File: src/rtl/pcs_link_pkg.sv
// Shared link definitions: 10b control symbol encodings and the scheduler state type.
package pcs_link_pkg;

   localparam int SYM_W = 10;

   localparam logic [SYM_W-1:0] COMMA_SYM = 10'b1100000101;
   localparam logic [SYM_W-1:0] SOF_SYM   = 10'b1101101000;
   localparam logic [SYM_W-1:0] EOF_SYM   = 10'b1011101000;
   localparam logic [SYM_W-1:0] FILL_SYM  = 10'b1110101000;

   typedef enum logic [1:0] {
      IDLE,
      DATA,
      EOF
   } state_t;

endpackage

File: src/rtl/pcs_tx_scheduler_if.sv
// Source/serializer handshake bundle of pcs_tx_scheduler; slave is the scheduler side.
interface pcs_tx_scheduler_if #(
   parameter int NUM_REQ = 2
);
   import pcs_link_pkg::*;

   localparam int GW = $clog2(NUM_REQ);

   logic [NUM_REQ-1:0]       req_valid;
   logic [SYM_W*NUM_REQ-1:0] req_data;
   logic [NUM_REQ-1:0]       req_last;
   logic [NUM_REQ-1:0]       req_ready;
   logic [SYM_W-1:0]         sym_out;
   logic                     sym_empty;
   logic                     sym_rd_en;
   logic [GW-1:0]            grant_id;
   logic                     busy;
   logic                     underrun;

   modport master (
      output req_valid, req_data, req_last, sym_rd_en,
      input  req_ready, sym_out, sym_empty, grant_id, busy, underrun
   );

   modport slave (
      input  req_valid, req_data, req_last, sym_rd_en,
      output req_ready, sym_out, sym_empty, grant_id, busy, underrun
   );

endinterface

File: src/rtl/pcs_tx_scheduler_rr_arbiter.sv
// Combinational round-robin pick: first requester at or after ptr_i, as one-hot and index.
module rr_arbiter #(
   parameter int N = 2
) (
   input  logic [N-1:0]         req_i,
   input  logic [$clog2(N)-1:0] ptr_i,
   output logic [N-1:0]         grant_o,
   output logic [$clog2(N)-1:0] idx_o
);

   localparam int IW = $clog2(N);

   logic          found;
   logic [IW-1:0] pos;

   always_comb begin
      grant_o = '0;
      idx_o   = '0;
      found   = 1'b0;
      pos     = '0;
      for (int k = 0; k < N; k++) begin
         pos = IW'((int'(ptr_i) + k) % N);
         if (!found && req_i[pos]) begin
            found        = 1'b1;
            grant_o[pos] = 1'b1;
            idx_o        = pos;
         end
      end
   end

endmodule

File: src/rtl/pcs_tx_scheduler.sv
// Round-robin packet scheduler feeding a one-symbol FWFT slot for serializer_10b.
// Optional feature macro: COMMA_SCHED_EN (periodic comma insertion between packets).
module pcs_tx_scheduler
   import pcs_link_pkg::*;
#(
   parameter int NUM_REQ        = 2,
   parameter int COMMA_INTERVAL = 64
) (
   input  logic              clk,
   input  logic              rst_n,
   pcs_tx_scheduler_if.slave bus
);

   localparam int GW = $clog2(NUM_REQ);

   if (NUM_REQ < 2 || NUM_REQ > 8 || COMMA_INTERVAL < 4) begin : g_param_check
      $error("pcs_tx_scheduler: unsupported NUM_REQ or COMMA_INTERVAL");
   end

   state_t             state_q, state_d;
   logic               out_vld_q, out_vld_d;
   logic [SYM_W-1:0]   sym_q, sym_d;
   logic [GW-1:0]      grant_q, grant_d;
   logic [GW-1:0]      rr_ptr_q, rr_ptr_d;
   logic               underrun_q, underrun_d;

   logic               pop, slot_free, any_req, comma_due;
   logic               cur_valid, cur_last;
   logic [SYM_W-1:0]   cur_data;
   logic [GW-1:0]      rr_next;
   logic [NUM_REQ-1:0] arb_grant;
   logic [GW-1:0]      arb_idx;
   logic               load, load_fill;
   logic [SYM_W-1:0]   load_sym;
   logic [NUM_REQ-1:0] ready;

   rr_arbiter #(.N(NUM_REQ)) u_arb (
      .req_i   (bus.req_valid),
      .ptr_i   (rr_ptr_q),
      .grant_o (arb_grant),
      .idx_o   (arb_idx)
   );

   // The slot can take a new symbol when empty or when it is being popped this cycle.
   assign pop       = bus.sym_rd_en & out_vld_q;
   assign slot_free = !out_vld_q | bus.sym_rd_en;
   assign any_req   = |arb_grant;
   assign cur_valid = bus.req_valid[grant_q];
   assign cur_last  = bus.req_last[grant_q];
   assign cur_data  = bus.req_data[int'(grant_q)*SYM_W +: SYM_W];
   assign rr_next   = (grant_q == GW'(NUM_REQ - 1)) ? '0 : grant_q + 1'b1;

`ifdef COMMA_SCHED_EN
   localparam int CW = $clog2(COMMA_INTERVAL + 1);

   logic [CW-1:0] cnt_q, cnt_d;

   assign comma_due = (cnt_q >= CW'(COMMA_INTERVAL));

   // A scheduled comma restarts the count even if a symbol is popped the same cycle.
   always_comb begin
      cnt_d = cnt_q;
      if (state_q == IDLE && slot_free && comma_due) begin
         cnt_d = '0;
      end else if (pop && cnt_q != CW'(COMMA_INTERVAL)) begin
         cnt_d = cnt_q + 1'b1;
      end
   end

   always_ff @(posedge clk or negedge rst_n) begin
      if (!rst_n) begin
         cnt_q <= '0;
      end else begin
         cnt_q <= cnt_d;
      end
   end
`else
   assign comma_due = 1'b0;
`endif

   always_ff @(posedge clk or negedge rst_n) begin
      if (!rst_n) begin
         state_q    <= IDLE;
         out_vld_q  <= 1'b0;
         sym_q      <= COMMA_SYM;
         grant_q    <= '0;
         rr_ptr_q   <= '0;
         underrun_q <= 1'b0;
      end else begin
         state_q    <= state_d;
         out_vld_q  <= out_vld_d;
         sym_q      <= sym_d;
         grant_q    <= grant_d;
         rr_ptr_q   <= rr_ptr_d;
         underrun_q <= underrun_d;
      end
   end

   always_comb begin
      state_d = state_q;
      case (state_q)
         IDLE:    if (slot_free && !comma_due && any_req) state_d = DATA;
         DATA:    if (slot_free && cur_valid && cur_last) state_d = EOF;
         EOF:     if (slot_free) state_d = IDLE;
         default: state_d = IDLE;
      endcase
   end

   always_comb begin
      load      = 1'b0;
      load_fill = 1'b0;
      load_sym  = COMMA_SYM;
      ready     = '0;
      grant_d   = grant_q;
      rr_ptr_d  = rr_ptr_q;
      case (state_q)
         IDLE: begin
            if (slot_free && comma_due) begin
               load     = 1'b1;
               load_sym = COMMA_SYM;
            end else if (slot_free && any_req) begin
               load     = 1'b1;
               load_sym = SOF_SYM;
               grant_d  = arb_idx;
            end
         end
         DATA: begin
            if (slot_free) begin
               load = 1'b1;
               if (cur_valid) begin
                  ready[grant_q] = 1'b1;
                  load_sym       = cur_data;
               end else begin
                  load_sym  = FILL_SYM;
                  load_fill = 1'b1;
               end
            end
         end
         EOF: begin
            if (slot_free) begin
               load     = 1'b1;
               load_sym = EOF_SYM;
               rr_ptr_d = rr_next;
            end
         end
         default: ;
      endcase
   end

   // An emptied slot shows a comma so sym_out never carries a stale data symbol.
   always_comb begin
      out_vld_d  = out_vld_q;
      sym_d      = sym_q;
      underrun_d = load_fill;
      if (load) begin
         out_vld_d = 1'b1;
         sym_d     = load_sym;
      end else if (pop) begin
         out_vld_d = 1'b0;
         sym_d     = COMMA_SYM;
      end
   end

   assign bus.req_ready = ready;
   assign bus.sym_out   = sym_q;
   assign bus.sym_empty = !out_vld_q;
   assign bus.grant_id  = grant_q;
   assign bus.busy      = (state_q != IDLE);
   assign bus.underrun  = underrun_q;

endmodule

File: src/flat_wrapper.sv
// flat-port wrapper written by rule: the top's interface ports become plain ports
module pcs_tx_scheduler_flat import pcs_link_pkg::*;
#(
   parameter int NUM_REQ        = 2,
   parameter int COMMA_INTERVAL = 64
)
  (clk, rst_n, bus_req_valid, bus_req_data, bus_req_last, bus_sym_rd_en, bus_req_ready, bus_sym_out, bus_sym_empty, bus_grant_id, bus_busy, bus_underrun);
  pcs_tx_scheduler_if #(.NUM_REQ(NUM_REQ)) bus_i ();
  input  logic clk;
  input  logic rst_n;
  input wire logic [$bits(bus_i.req_valid)-1:0] bus_req_valid;
  input wire logic [$bits(bus_i.req_data)-1:0] bus_req_data;
  input wire logic [$bits(bus_i.req_last)-1:0] bus_req_last;
  input wire logic [$bits(bus_i.sym_rd_en)-1:0] bus_sym_rd_en;
  output wire logic [$bits(bus_i.req_ready)-1:0] bus_req_ready;
  output wire logic [$bits(bus_i.sym_out)-1:0] bus_sym_out;
  output wire logic [$bits(bus_i.sym_empty)-1:0] bus_sym_empty;
  output wire logic [$bits(bus_i.grant_id)-1:0] bus_grant_id;
  output wire logic [$bits(bus_i.busy)-1:0] bus_busy;
  output wire logic [$bits(bus_i.underrun)-1:0] bus_underrun;
  assign bus_i.req_valid = bus_req_valid;
  assign bus_i.req_data = bus_req_data;
  assign bus_i.req_last = bus_req_last;
  assign bus_i.sym_rd_en = bus_sym_rd_en;
  assign bus_req_ready = bus_i.req_ready;
  assign bus_sym_out = bus_i.sym_out;
  assign bus_sym_empty = bus_i.sym_empty;
  assign bus_grant_id = bus_i.grant_id;
  assign bus_busy = bus_i.busy;
  assign bus_underrun = bus_i.underrun;
  pcs_tx_scheduler #(.NUM_REQ(NUM_REQ), .COMMA_INTERVAL(COMMA_INTERVAL)) u_core (.clk(clk), .rst_n(rst_n), .bus(bus_i));
endmodule
File: config.mk
export PLATFORM = ihp-sg13g2
export DESIGN_NAME = pcs_tx_scheduler_flat
export DESIGN_NICKNAME = d
export VERILOG_FILES = /design/src/rtl/pcs_link_pkg.sv /design/src/rtl/pcs_tx_scheduler_if.sv /design/src/rtl/pcs_tx_scheduler_rr_arbiter.sv /design/src/rtl/pcs_tx_scheduler.sv /design/src/flat_wrapper.sv
export SDC_FILE = /design/constraint.sdc
export NUM_CORES = 1
export LEC_CHECK = 0
export BUFFER_PORTS_ARGS = -buffer_cell sg13g2_buf_2
export CORE_AREA = 18 18 81 84
export CTS_CLUSTER_SIZE = 7
export DETAILED_ROUTE_END_ITERATION = 8
export DIE_AREA = 0 0 99 102
export GPL_TIMING_DRIVEN = 0
export HOLD_SLACK_MARGIN = 0.12
export PLACE_DENSITY_LB_ADDON = 0.3
export SYNTH_ARGS = -nofsm -noshare
export SYNTH_HDL_FRONTEND = slang
export SYNTH_SLANG_ARGS = --single-unit
File: constraint.sdc
create_clock -name clk -period 1.15 [get_ports clk]
set_clock_uncertainty 0.2 [all_clocks]
set_input_delay 0.0575 -clock clk [delete_from_list [all_inputs] [get_ports clk]]
set_output_delay 0.0575 -clock clk [all_outputs]
set_load 0.05 [all_outputs]
[Yosys cells after proc, flatten, opt, wreduce, memory -nomap -nowiden]
Cells that the tools add are included.
Operators by class
  reduce and logical (&&, ||, !) cells: 17
  multiply operators: 1
  equality and inequality tests: 5
  multiplexer cells: 42
  magnitude comparators: 6
  bitwise operators: 3
  add/subtract/negate cells: 2
  shift-type cells: 1
Operator list (count)
  2-to-1 mux 10 bit: 4
  variable part select 20 x 32 -> 10 bit: 1
  one-hot mux 10 bit (3 select lines): 1
  2-to-1 mux 1 bit: 22
  2-to-1 mux 2 bit: 8
  2-to-1 mux 9 bit: 1
  logical AND 1 bit: 7
  2-to-1 mux 7 bit: 1
  less-than comparator 1 x 2 -> 1 bit, second input constant: 3
  inequality test 2 x 1 -> 1 bit, second input constant: 3
  one-hot mux 2 bit (3 select lines): 1
  multiplier 1 x 3 -> 4 bit, second input constant: 1
  AND reduction 2 bit: 2
  nonzero test 2 bit: 2
  OR reduction 2 bit: 2
  demux 1 bit (select 1 bit): 3
  >= comparator 1 bit, second input constant: 3
  AND reduction 3 bit: 1
  adder 1 bit, second input constant: 2
  == test 2 x 1 -> 1 bit, second input constant: 1
  == test 2 bit, second input constant: 1
  zero test 1 bit: 2
  zero test 2 bit: 1
  bitwise OR 2 bit: 1
  other kinds (3): 3
Word-level totals
  output and inout bits: 16
  input bits: 27
  flip-flop bits (word level): 16

[Logic depth before layout (Yosys ltp)]
Gate-level depths: netlist of the first run.
  word-level depth: 12
  gate-level depth with buffers: 6

[Hierarchy]
From an unflattened synthesis of the first run, not the netlist that was laid out.
Unflattened totals
  cell total of the unflattened synthesis: 102
  area, all modules: 1656.4 um^2
Modules (own cells, without submodules)
  pcs_tx_scheduler: area each 1616.5 um^2, instances 1, cells an instance 97
  rr_arbiter: area each 39.9 um^2, instances 1, cells an instance 5

[Worst setup path after synthesis of the first run]
No wires, ideal clock.
  path kind: reg-to-reg
  start: register u_core.grant_q (netlist: u_core.bus.grant_id)
  end: register u_core.sym_q[5] (netlist: u_core.bus.sym_out[5])
  required time: 0.831 ns
  setup slack: -0.100 ns
  library setup time: 0.119 ns
  arrival time: 0.931 ns
  stages on the path, launching flop included: 7
  path through: dfrbpq_1 buf_4 buf_2 nand3b_1 o21ai_1 o21ai_1 a21o_1
Between the ends
  word-level cells in the longest chain between the ends: 6
  elaborated cells on any way between the ends: 8
RTL lines
  start: declaration: line pcs_tx_scheduler.sv:23  | logic [GW-1:0] grant_q, grant_d;
  start signal: assignment: line pcs_tx_scheduler.sv:93  | grant_q <= grant_d;
  multiplier 1 x 3 -> 4 bit / 2-to-1 mux 1 bit (equally long branches): line pcs_tx_scheduler.sv:50, pcs_tx_scheduler.sv:48
  variable part select 20 x 32 -> 10 bit / 2-to-1 mux 1 bit (equally long branches): line pcs_tx_scheduler.sv:50, pcs_tx_scheduler.sv:48
  2-to-1 mux 10 bit (*): line pcs_tx_scheduler.sv:130  | if (cur_valid) begin
  2-to-1 mux 10 bit (*): line pcs_tx_scheduler.sv:128  | if (slot_free) begin
  one-hot mux 10 bit (3 select lines) (*): line pcs_tx_scheduler.sv:116  | case (state_q)
  2-to-1 mux 10 bit (*): line pcs_tx_scheduler.sv:155  | if (load) begin
  end signal: assignment: line pcs_tx_scheduler.sv:92  | sym_q <= sym_d;
  end: declaration: line pcs_tx_scheduler.sv:22  | logic [SYM_W-1:0] sym_q, sym_d;
Mark *: on every way between the ends. The rest lies on a longest branch, timed or not. The select of a mux whose other input is x is not followed.
A chain may end at the register's enable or synchronous reset.

[Worst setup path after layout of the first run]
  start: input port bus_req_valid[0]
  end: register u_core.sym_q[8] (netlist: u_core.bus.sym_out[8])
Between the ends
  word-level cells in the longest chain between the ends: 11
  elaborated cells on any way between the ends: 21
RTL lines
  start: declaration: line flat_wrapper.sv:11  | input wire logic [$bits(bus_i.req_valid)-1:0] bus_req_valid;
  2-to-1 mux 1 bit (implied by the code) (2 in a row): line pcs_tx_scheduler_rr_arbiter.sv:23  | if (!found && req_i[pos]) begin
  2-to-1 mux 1 bit: line pcs_tx_scheduler_rr_arbiter.sv:23
  zero test 1 bit: line pcs_tx_scheduler_rr_arbiter.sv:23
  logical AND 1 bit: line pcs_tx_scheduler_rr_arbiter.sv:23
  2-to-1 mux 2 bit: line pcs_tx_scheduler_rr_arbiter.sv:23
  OR reduction 2 bit: line pcs_tx_scheduler.sv:47  | assign any_req = |arb_grant;
  logical AND 1 bit: line pcs_tx_scheduler.sv:121  | end else if (slot_free && any_req) begin
  2-to-1 mux 1 bit: line pcs_tx_scheduler.sv:121
  one-hot mux 1 bit (2 select lines): line pcs_tx_scheduler.sv:116
  2-to-1 mux 10 bit / nonzero test 2 bit (equally long branches)
Parallel ways exist; a longest one is shown, timed or not. The select of a mux whose other input is x is not followed.

==> results of run 1 <==
placed cells by master, fill, tap and decap left out, types with 2 or more instances in the layout:
cell / n
dfrbpq_1: 12
buf_4: 4
nor2b_2: 2
o21ai_1: 12
dlygate4sd3_1: 29
nand2b_2: 2
a22oi_1: 3
nor2_2: 2
mux2_1: 6
nor3_1: 2
nand2_1: 8
buf_8: 8
nand3b_1: 3
a21o_1: 2
dfrbpq_2: 4
nand2b_1: 3
nor2b_1: 5
nand3_1: 5
buf_1: 18
buf_2: 49
a21oi_1: 7
inv_1: 6
power groups by stage:
stage | sequential (mW) | clock, mW | combinational, mW
6_report | 1.21 | 0.252 | 1.94
5_1_grt | 1.23 | 0.285 | 2.07
4_1_cts | 1.19 | 0.257 | 1.92
3_5_place_dp | 1.20 | 0 | 1.40
3_3_place_gp | 1.20 | 0 | 1.31
2_1_floorplan | 1.39 | 0 | 0.785
layout make-up:
class / instances / area share
timing repair buffer: 97 / 0.4048
buffer: 4 / 0.02905
inverter: 6 / 0.01112
multi-input combinational: 72 / 0.2627
sequential: 16 / 0.2695
clock buffer: 8 / 0.02287
what timing repair did:
action / in CTS / in global routing
resized for setup: 28 / 8
setup buffers: 15 / 5
pin swaps: 9 / 4
endpoints found under the hold margin: 23 / 6
endpoints found under the setup margin: 18 / 21
gates cloned: 0 / 0
how the worst max path moves through the flow:
stage	from	end	slack (ns)	cells past startpoint
3_3_place_gp	u_core.state_q[0]	u_core.bus.sym_out[7]	-0.07	4
5_1_grt	u_core.state_q[0]	u_core.bus.sym_out[8]	-0.13	6
4_1_cts	u_core.state_q[0]	u_core.bus.sym_out[6]	-0.08	6
2_1_floorplan	u_core.state_q[0]	bus_req_ready[0]	-0.005	3
3_5_place_dp	u_core.state_q[1]	u_core.bus.sym_out[6]	-0.38	7
6_report	bus_req_valid[0]	u_core.bus.sym_out[8]	-0.06	7
logic make-up (layout without fill, tap and decap cells):
family                 Yosys count  after routing  share of synthesized area
flip-flops                      16             16                     0.4737
AO/OA/AOI/OAI                   26             26                     0.1535
multiplexers                     7              7                    0.07786
buffers and inverters           12            115                    0.07566
AND/OR/NAND/NOR                 39             39                     0.2193
per-stage QoR:
step	cell area (um^2)	power, mW	instances
2_1_floorplan	1657	2.178	100
3_3_place_gp	2029	2.512	141
3_5_place_dp	2094	2.597	150
4_1_cts	2912	3.361	200
5_1_grt	2936	3.581	203
6_report	2936	3.404	203
sequential cells by signal, indices dropped and copies added (netlist names):
name	count
u_core.bus.sym_out	10
u_core.state_q	2
u_core.bus.grant_id	1
u_core.bus.underrun	1
u_core.out_vld_q	1
u_core.rr_ptr_q	1
critical path, cell delays in order:
cell and delay [ns]:
buf_2 0.08, dlygate4sd3_1 0.40, mux2_2 0.14, nand3_1 0.11, buf_4 0.11, o21ai_1 0.10
mux2_1 0.11
routing by layer:
layer   track usage  wire length, um  up-vias
Metal3       0.1014             1977       19
Metal1            -                -      564
Metal4            0              126        0
Metal5            0                0        -
Metal2       0.2012             2960      500
==> impl_metrics.csv, run 1 <==
group,metric,value,unit
status,status,"complete, but fails checks",
status,violations,"negative setup slack",
pwr,seq_power_share,0.356,
clock_tree,root_buffer,"buf_2",
setup_path,required,1.03,ns
hold_path,hold_path.class,"in -> reg",
floorplanning,coreArea,0.004010,mm^2
setup_path,r2r_slack,-0.06,ns
clock_tree,cts_tree,"done",
finish,nFillCells,174,
routing,wl_per_cell,24.95,um
timing,hold_viol,0,
finish,final_core_util,0.7321,
timing,fin_crit_sh,1.054,
placement,dp_hpwl,3170,um
clock_tree,clk-insertion-delay-late,0.19,ns
timing,slew_violations,0,
setup_path,crit_type,"in -> reg",
global_routing,grt_pass1_wl,7876,um
clock_tree,clock_path_buffers,2,
timing,postLayoutSetupSlackWorst,-0.06163,ns
timing,fin_setup_tns,-0.4428,ns
placement,gp_congestion,0.5456,
yosys,ys_ff_latch,16,
yosys,synth_top_cell_area_share,0.4737,
pwr,p_sw,1.231,mW
floorplanning,start_util,0.4127,
clock_tree,cts.reportedPaths.clkPinSlew,0.06,ns
global_routing,gr-total-overflow,0,
floorplanning,die_h,102,um
yosys,synth_most_common_cell,"dfrbpq_1",
setup_path,setup.worst_path.end_class,"flop",
floorplanning,rows,17,
floorplanning,pin_count,43,
finish,regArea,791.1,um^2
finish,n_antenna_cell,0,
pwr,power_density,1159,mW/mm^2
finish,drive_above_1_share,0.3695,
setup_path,r2r-start,"u_core.state_q[0]",
pwr,internal_power,2.173,mW
run,cap_violations,0,
timing,drv_fanout,0,
yosys,yosysWarnings,1,
hold_path,hp-start,"bus_sym_rd_en",
pwr,pwr-share-clk,0.074,
timing,worstMarginPinSlew,0.1709,ns
pwr,switching_share,0.3615,
finish,multiInputGateArea,771.1,um^2
setup_path,rr_worst_depth,8,
yosys,ys_top_cells_by_count,"dfrbpq_1, o21ai_1, nand2_1",
finish,final_nets,229,
routing,drt_iter0_markers,51,
yosys,synthTopCellsByArea,"dfrbpq_1, mux2_1, o21ai_1",
placement,place.port_buffers,41,
yosys,synth-main-ff-cell,"dfrbpq_1",
timing,hold_ws,0.01262,ns
hold_path,holdPathEnd,"u_core.out_vld_q",
setup_path,cp_data_arrival_time,1.10,ns
global_routing,track_usage,0.07311,
global_routing,grt_pass1_vias,1097,
yosys,synth.avg_cell_area,16.55,um^2
floorplanning,die_area,0.01010,mm^2
yosys,synth.cell_area,0.001655,mm^2
routing,first_pass_iters,4,
placement,post-place-ws,-0.3840,ns
routing,remaining_drc_errors,0,
routing,wl,5064,um
timing,setup_viol,10,
pwr,power_frac_comb,0.570,
finish,syn_to_final_growth,77.41,%
yosys,syn_nets,127,
yosys,synthDistinctLibCells,27,
clock_tree,clock-sinks,16,
yosys,yosys.area.top_type,"dfrbpq_1",
routing,ant_nets,0,
routing,vias_per_cell,5.335,
setup_path,worstPathMaxFanout,5,
setup_path,crit_path_start_kind,"input pin",
clock_tree,cts_inserted_buffers,5,
pwr,p_leak,98.42,nW
floorplanning,nWellTaps,0,
yosys,yosysSeqAreaShare,0.4737,
yosys,syn_inst,100,
timing,rsz0062_at_grt,"yes",
timing,timing.fmax,0.8253,GHz
clock_tree,postCtsHoldBufs,29,
global_routing,grt_max_degree,9,
timing,min_period,1.212,ns
clock_tree,htree_num_levels,2,
routing,num_vias,1083,
hold_path,hold_path_depth,4,
setup_path,worstReg2RegEnd,"u_core.bus.sym_out[0]",
timing,slew_headroom,0.9318,
pwr,vdd_ir_drop_max,11050,uV
global_routing,antenna_found_initial,0,
floorplanning,dieWidth,99,um
(Power assumes the default switching activity.)
==> inputs of run 2 (changes only) <==
--- a/config.mk
+++ b/config.mk
@@ -15,4 +15,5 @@
 export PLACE_DENSITY_LB_ADDON = 0.3
 export SYNTH_ARGS = -nofsm -noshare
 export SYNTH_HDL_FRONTEND = slang
+export SYNTH_HIERARCHICAL = 1
 export SYNTH_SLANG_ARGS = --single-unit
==> run 2 against run 1 <==
Register-to-register slack worse by 0.097 ns. Sequential cell count unchanged. Critical path depth unchanged. Critical path type is now reg -> reg. Sequential power about the same. First-iteration DRC count rose to 2.7 times the previous value. Synthesized cell count up 2.0%. Cell count up 2.0%. Setup slack worse by 0.097 ns. The flow finishes with violations (negative hold slack, negative setup slack). Clock-buffer cell count unchanged. Largest power group unchanged. Combinational power down 4%. Clock power about the same. Global-route usage down 0.29 points.
==> impl_metrics.csv, run 2 <==
group,metric,value,unit
pwr,seq_power_share,0.366,
floorplanning,die_h,102,um
yosys,yosysWarnings,5,
pwr,power_density,1138,mW/mm^2
routing,num_vias,1123,
yosys,synth.avg_cell_area,16.24,um^2
floorplanning,die_area,0.01010,mm^2
placement,dp_hpwl,3237,um
routing,vias_per_cell,5.425,
finish,n_antenna_cell,0,
timing,fin_crit_sh,1.138,
yosys,synth.cell_area,0.001657,mm^2
routing,ant_nets,0,
finish,syn_to_final_growth,77.33,%
yosys,syn_inst,102,
yosys,synth-main-ff-cell,"dfrbpq_1",
yosys,syn_nets,129,
status,status,"complete, but fails checks",
routing,first_pass_iters,4,
timing,drv_fanout,0,
global_routing,gr-total-overflow,0,
pwr,switching_share,0.3672,
setup_path,worstSetupEndpoint,"u_core/bus.sym_out[8]",
timing,slew_headroom,0.9034,
global_routing,grt_pass1_wl,7516,um
floorplanning,nWellTaps,0,
pwr,p_leak,96.55,nW
global_routing,antenna_found_initial,0,
timing,hold_ws,-0.01802,ns
pwr,p_sw,1.227,mW
setup_path,startpoint,"u_core/rr_ptr_q",
timing,slew_violations,0,
yosys,yosys.area.top_type,"dfrbpq_1",
global_routing,track_usage,0.07019,
floorplanning,start_util,0.4131,
setup_path,required,1.03,ns
finish,largest_reg_flops,10,
clock_tree,clk-insertion-delay-late,0.19,ns
yosys,synth_top_cell_area_share,0.4732,
setup_path,crit_type,"reg -> reg",
floorplanning,coreArea,0.004010,mm^2
yosys,synthTopCellsByArea,"dfrbpq_1, mux2_1, o21ai_1",
finish,nFillCells,178,
routing,wl,5118,um
setup_path,worstPathMaxFanout,8,
setup_path,crit_path_start_kind,"flop",
setup_path,setup.worst_path.end_class,"flop",
timing,min_period,1.308,ns
finish,drive_above_1_share,0.3430,
setup_path,rr_worst_depth,7,
finish,instances_no_fill,207,
timing,postLayoutSetupSlackWorst,-0.1582,ns
pwr,power_frac_comb,0.558,
routing,wl_per_cell,24.72,um
setup_path,r2r_slack,-0.16,ns
timing,setup_viol,14,
routing,drt_iter0_markers,137,
timing,hold_viol,1,
clock_tree,htree_num_levels,2,
yosys,ys_top_cells_by_count,"dfrbpq_1, o21ai_1, mux2_1, nand2_1",
run,cap_violations,0,
pwr,vdd_ir_drop_max,6408,uV
finish,layout_common_cells,"buf_2, dlygate4sd3_1, buf_1",
setup_path,worstReg2RegEnd,"u_core/bus.sym_out[8]",
clock_tree,clock_path_buffers,2,
clock_tree,root_buffer,"buf_2",
timing,timing.fmax,0.7644,GHz
finish,layout_commonest_cell,"buf_2",
setup_path,r2r-start,"u_core/rr_ptr_q",
global_routing,grt_pass1_vias,1092,
floorplanning,dieWidth,99,um
pwr,pwr-share-clk,0.076,
timing,rsz0062_at_grt,"yes",
floorplanning,pin_count,43,
timing,worstMarginPinSlew,0.2423,ns
clock_tree,clock-sinks,16,
clock_tree,cts_inserted_buffers,5,
timing,fin_setup_tns,-1.512,ns
setup_path,cp_data_arrival_time,1.19,ns
clock_tree,cts_tree,"done",
placement,gp_congestion,0.5628,
placement,place.port_buffers,42,
hold_path,hold_path.class,"in -> reg",
clock_tree,cts.reportedPaths.clkPinSlew,0.06,ns
pwr,internal_power,2.115,mW
placement,dp.cells,151,
finish,final_nets,233,
global_routing,grt_max_degree,9,
yosys,ys_ff_latch,16,
floorplanning,rows,17,
yosys,synthDistinctLibCells,24,
yosys,yosysSeqAreaShare,0.4732,
status,violations,"negative hold slack, negative setup slack",
yosys,synth_most_common_cell,"dfrbpq_1",
routing,remaining_drc_errors,0,
## run 2: per-layer routing
metal   wire length, um  global-route usage  part of all wire
Metal4              268            0.001410             0.052
Metal5                0                   0                 0
Metal2             2737              0.1899              0.53
Metal3             2111             0.09885              0.41
## run 2: final cells by class
| type | count | area (um^2) | share of cell area |
|---|---|---|---|
| multi-input cells | 73 | 798.3 | 0.2718 |
| inverters | 7 | 38.10 | 0.01297 |
| flip-flops and latches | 16 | 791.1 | 0.2693 |
| repair buffers | 100 | 1187 | 0.4040 |
| plain buffers | 3 | 56.25 | 0.01915 |
| clock buffers | 8 | 67.13 | 0.02285 |
## run 2: through the flow
step | area [um^2] | utilization | power [mW] | setup slack [ns] | hold WS (ns)
after global placement | 2039 | 0.5086 | 2.536 | -0.1308 | 0.07107
after global routing | 2938 | 0.7326 | 3.501 | -0.1966 | -0.03096
after detailed placement | 2090 | 0.5213 | 2.607 | -0.3540 | 0.03589
after CTS | 2763 | 0.6891 | 3.149 | -0.1962 | -0.06430
final | 2938 | 0.7326 | 3.342 | -0.1582 | -0.01802
after floorplan | 1658 | - | 2.196 | -0.07375 | -0.04549
## run 2: cells by family (layout without fill, tap and decap cells)
group	Yosys count	after routing	synth area share
AOI/OAI and AO/OA	24	24	0.1423
buffers and inverters	13	118	0.07448
muxes	8	8	0.08763
DFF	16	16	0.4732
and+or+nand+nor	41	41	0.2224
## run 2: timing repair
action	CTS	global route
setup endpoints to repair	17	16
hold buffers	28	2
pin swaps	4	6
endpoints found under the hold margin	16	12
resized for setup	19	15
setup buffers	7	15
## run 2: critical path, cell delays in order, from the launching register on
cell and delay (ns):
dfrbpq_2 0.20, buf_2 0.09, a21oi_2 0.07, or4_1 0.19, a22oi_1 0.11, buf_8 0.11
buf_16 0.07, mux2_1 0.16
## run 2: worst min-delay path by stage
stage / cells past startpoint / endpoint / from / slack, ns
6_report: 3 / u_core/bus.underrun / bus_req_valid[1] / -0.02
3_5_place_dp: 1 / u_core/bus.sym_out[8] / rst_n / 0.04
2_1_floorplan: 0 / u_core/bus.sym_out[0] / rst_n / -0.05
4_1_cts: 3 / u_core/bus.underrun / bus_req_valid[0] / -0.06
3_3_place_gp: 2 / u_core/bus.sym_out[1] / u_core/bus.sym_out[1] / 0.07
5_1_grt: 3 / u_core/bus.underrun / bus_req_valid[1] / -0.03
## run 2: power groups by stage
stage | logic (mW) | clock network [mW] | registers [mW]
after global routing | 1.98 | 0.280 | 1.24
after CTS | 1.68 | 0.259 | 1.21
after detailed placement | 1.39 | 0 | 1.22
final | 1.87 | 0.255 | 1.22
after global placement | 1.32 | 0 | 1.21
after floorplan | 0.797 | 0 | 1.40
==> inputs of run 3 (changes only) <==
--- a/config.mk
+++ b/config.mk
@@ -5,14 +5,16 @@
 export SDC_FILE = /design/constraint.sdc
 export NUM_CORES = 1
 export LEC_CHECK = 0
-export BUFFER_PORTS_ARGS = -buffer_cell sg13g2_buf_2
+export BUFFER_PORTS_ARGS = -buffer_cell sg13g2_buf_4
 export CORE_AREA = 18 18 81 84
+export CTS_BUF_LIST = sg13g2_buf_4 sg13g2_buf_8
 export CTS_CLUSTER_SIZE = 7
 export DETAILED_ROUTE_END_ITERATION = 8
 export DIE_AREA = 0 0 99 102
 export GPL_TIMING_DRIVEN = 0
 export HOLD_SLACK_MARGIN = 0.12
 export PLACE_DENSITY_LB_ADDON = 0.3
+export REMOVE_ABC_BUFFERS = 1
 export SYNTH_ARGS = -nofsm -noshare
 export SYNTH_HDL_FRONTEND = slang
 export SYNTH_HIERARCHICAL = 1
==> run 3 against run 2 <==
The flow finishes with violations (negative setup slack). Global-route usage up 0.14 points. Critical path depth decreased by 1. Setup slack worse by 0.020 ns. Sequential share of layout area shrank 1.9 points. Hold slack better by 0.13 ns. Clock-buffer cell count down 3. Power up 3.4%. Non-clock buffer count is the same. Maximum frequency fell by 1.5%. Highest routed layer unchanged. Largest power group unchanged.
==> impl_metrics.csv, run 3 (synthesis gave the netlist of run 2 again) <==
group,metric,value,unit
routing,drt_iter0_markers,72,
floorplanning,nWellTaps,0,
setup_path,rr_worst_depth,6,
timing,slew_violations,0,
timing,setup_viol,17,
hold_path,hold_path.class,"in -> reg",
pwr,p_leak,95.05,nW
clock_tree,clock-sinks,16,
clock_tree,clk-insertion-delay-late,0.18,ns
timing,drv_fanout,0,
clock_tree,clock_path_buffers,2,
pwr,report.power.total,3.457,mW
finish,fin_area,0.003153,mm^2
routing,wl_per_cell,24.75,um
routing,drt-metal2-wl,2836,um
setup_path,crit_type,"reg -> reg",
setup_path,setup.worst_path.end_class,"flop",
global_routing,antenna_found_initial,0,
floorplanning,rows,17,
timing,timing.fmax,0.7529,GHz
placement,dp_hpwl,3217,um
floorplanning,coreArea,0.004010,mm^2
timing,fin_crit_sh,1.155,
routing,num_vias,1126,
clock_tree,cts_inserted_buffers,5,
routing,remaining_drc_errors,0,
finish,layout_commonest_cell,"buf_4",
finish,final_core_util,0.7864,
hold_path,hold_path_depth,5,
global_routing,grt_max_degree,9,
routing,first_pass_iters,6,
clock_tree,cts_tree,"done",
clock_tree,cts.reportedPaths.clkPinSlew,0.04,ns
timing,worstMarginPinSlew,0.2036,ns
pwr,vdd_ir_drop_max,8231,uV
finish,final_nets,233,
clock_tree,htree_num_levels,2,
setup_path,cp.depth,6,
floorplanning,start_util,0.4131,
setup_path,crit_path_start_kind,"flop",
run,cap_violations,0,
setup_path,cp_cell_sequence,"nand2b_1, and2_2, or4_1, a22oi_1, buf_4, mux2_1",
placement,place.port_buffers,42,
pwr,power_density,1096,mW/mm^2
routing,vias_per_cell,5.520,
clock_tree,root_buffer,"buf_4",
routing,ant_nets,0,
finish,syn_to_final_growth,90.36,%
routing,wl,5050,um
floorplanning,pin_count,43,
setup_path,cp_data_arrival_time,1.20,ns
finish,drive_above_1_share,0.3333,
routing,metal3_length,1953,um
finish,n_antenna_cell,0,
finish,layout_common_cells,"buf_4, dlygate4sd3_1, buf_1",
setup_path,required,1.02,ns
global_routing,grt_pass1_wl,7725,um
global_routing,grt_pass1_vias,1121,
setup_path,critPathTopFamily,"simple AND/OR/NAND/NOR gates",
setup_path,max_stage_delay,0.19,ns
global_routing,track_usage,0.07155,
routing,wl_metal4,260,um
placement,gp_congestion,0.5627,
finish,largest_reg_flops,10,
floorplanning,die_h,102,um
setup_path,path_buf_inv,1,
global_routing,gr-total-overflow,0,
finish,nFillCells,138,
setup_path,crit_slowest_cell,"dfrbpq_2",
timing,rsz0062_at_grt,"yes",
floorplanning,die_area,0.01010,mm^2
placement,placed_area,0.002239,mm^2
timing,min_period,1.328,ns
floorplanning,dieWidth,99,um
timing,postLayoutSetupSlackWorst,-0.1782,ns
timing,hold_viol,0,
setup_path,worstPathMaxFanout,8,
status,status,"complete, but fails checks",
status,violations,"negative setup slack",
timing,slew_headroom,0.9188,
## run 3: cell count changes in the layout (fill, tap and decap cells not counted), sizes merged
| cell | delta |
|---|---|
| buf | -4 |
| dlygate4sd3 | +1 |
## run 3: worst paths after layout
check / slack, ns / end / startpoint
worst max-delay path: -0.18 / u_core/bus.sym_out[8] / u_core/rr_ptr_q
worst min-delay path: 0.11 / u_core/bus.sym_out[5] / bus_req_valid[0]
worst max register to register: -0.18 / u_core/bus.sym_out[8] / u_core/rr_ptr_q
worst min register to register: 0.12 / u_core/bus.sym_out[2] / u_core/bus.sym_out[2]
max in group asynchronous: 0.12 / u_core/bus.sym_out[6] / rst_n
min in group asynchronous: 0.24 / u_core/bus.underrun / rst_n
## run 3: routing by layer
metal   vias to the layer above  global-route usage  share of wire
Metal1                      570                   -              -
Metal2                      509              0.1989           0.56
Metal3                       47             0.09773           0.39
Metal4                        0                   0          0.051
Metal5                        -                   0              0
## run 3: power by group
group	internal [mW]	switching (mW)
sequential	1.12	0.118
combinational	0.958	0.972
clock	0.159	0.128
total	2.24	1.22
## run 3: worst register-to-register path, stage delays in order (launching register included)
cell	delay, ns
dfrbpq_2	0.19
nand2b_1	0.08
and2_2	0.10
or4_1	0.17
a22oi_1	0.15
buf_4	0.17
mux2_1	0.16
## run 3: through the flow
| step | setup WS, ns | setup TNS [ns] | hold slack [ns] | cells |
|---|---|---|---|---|
| 4_1_cts | -0.1121 | -1.587 | 0.02848 | 194 |
| 6_report | -0.1782 | -2.038 | 0.1110 | 204 |
| 3_5_place_dp | -0.5816 | -5.457 | 0.03771 | 146 |
| 2_1_floorplan | -0.2637 | -1.895 | -0.04549 | 96 |
| 3_3_place_gp | -0.3315 | -3.163 | 0.07269 | 138 |
| 5_1_grt | -0.2536 | -3.208 | 0.1261 | 204 |
## run 3: area by class of cell
type	instances	area [um^2]	area share
timing repair buffer	103	1482	0.4701
sequential	16	789.3	0.2503
multi-input combinational	73	771.1	0.2445
inverter	7	38.10	0.01208
clock buffer	5	72.58	0.02301
## run 3: what timing repair did
item,4_1_cts,5_1_grt
hold buffers,27,4
resized for setup,29,6
hold endpoints to repair,23,6
setup endpoints to repair,17,26
pin swaps,9,3
setup buffers,16,8
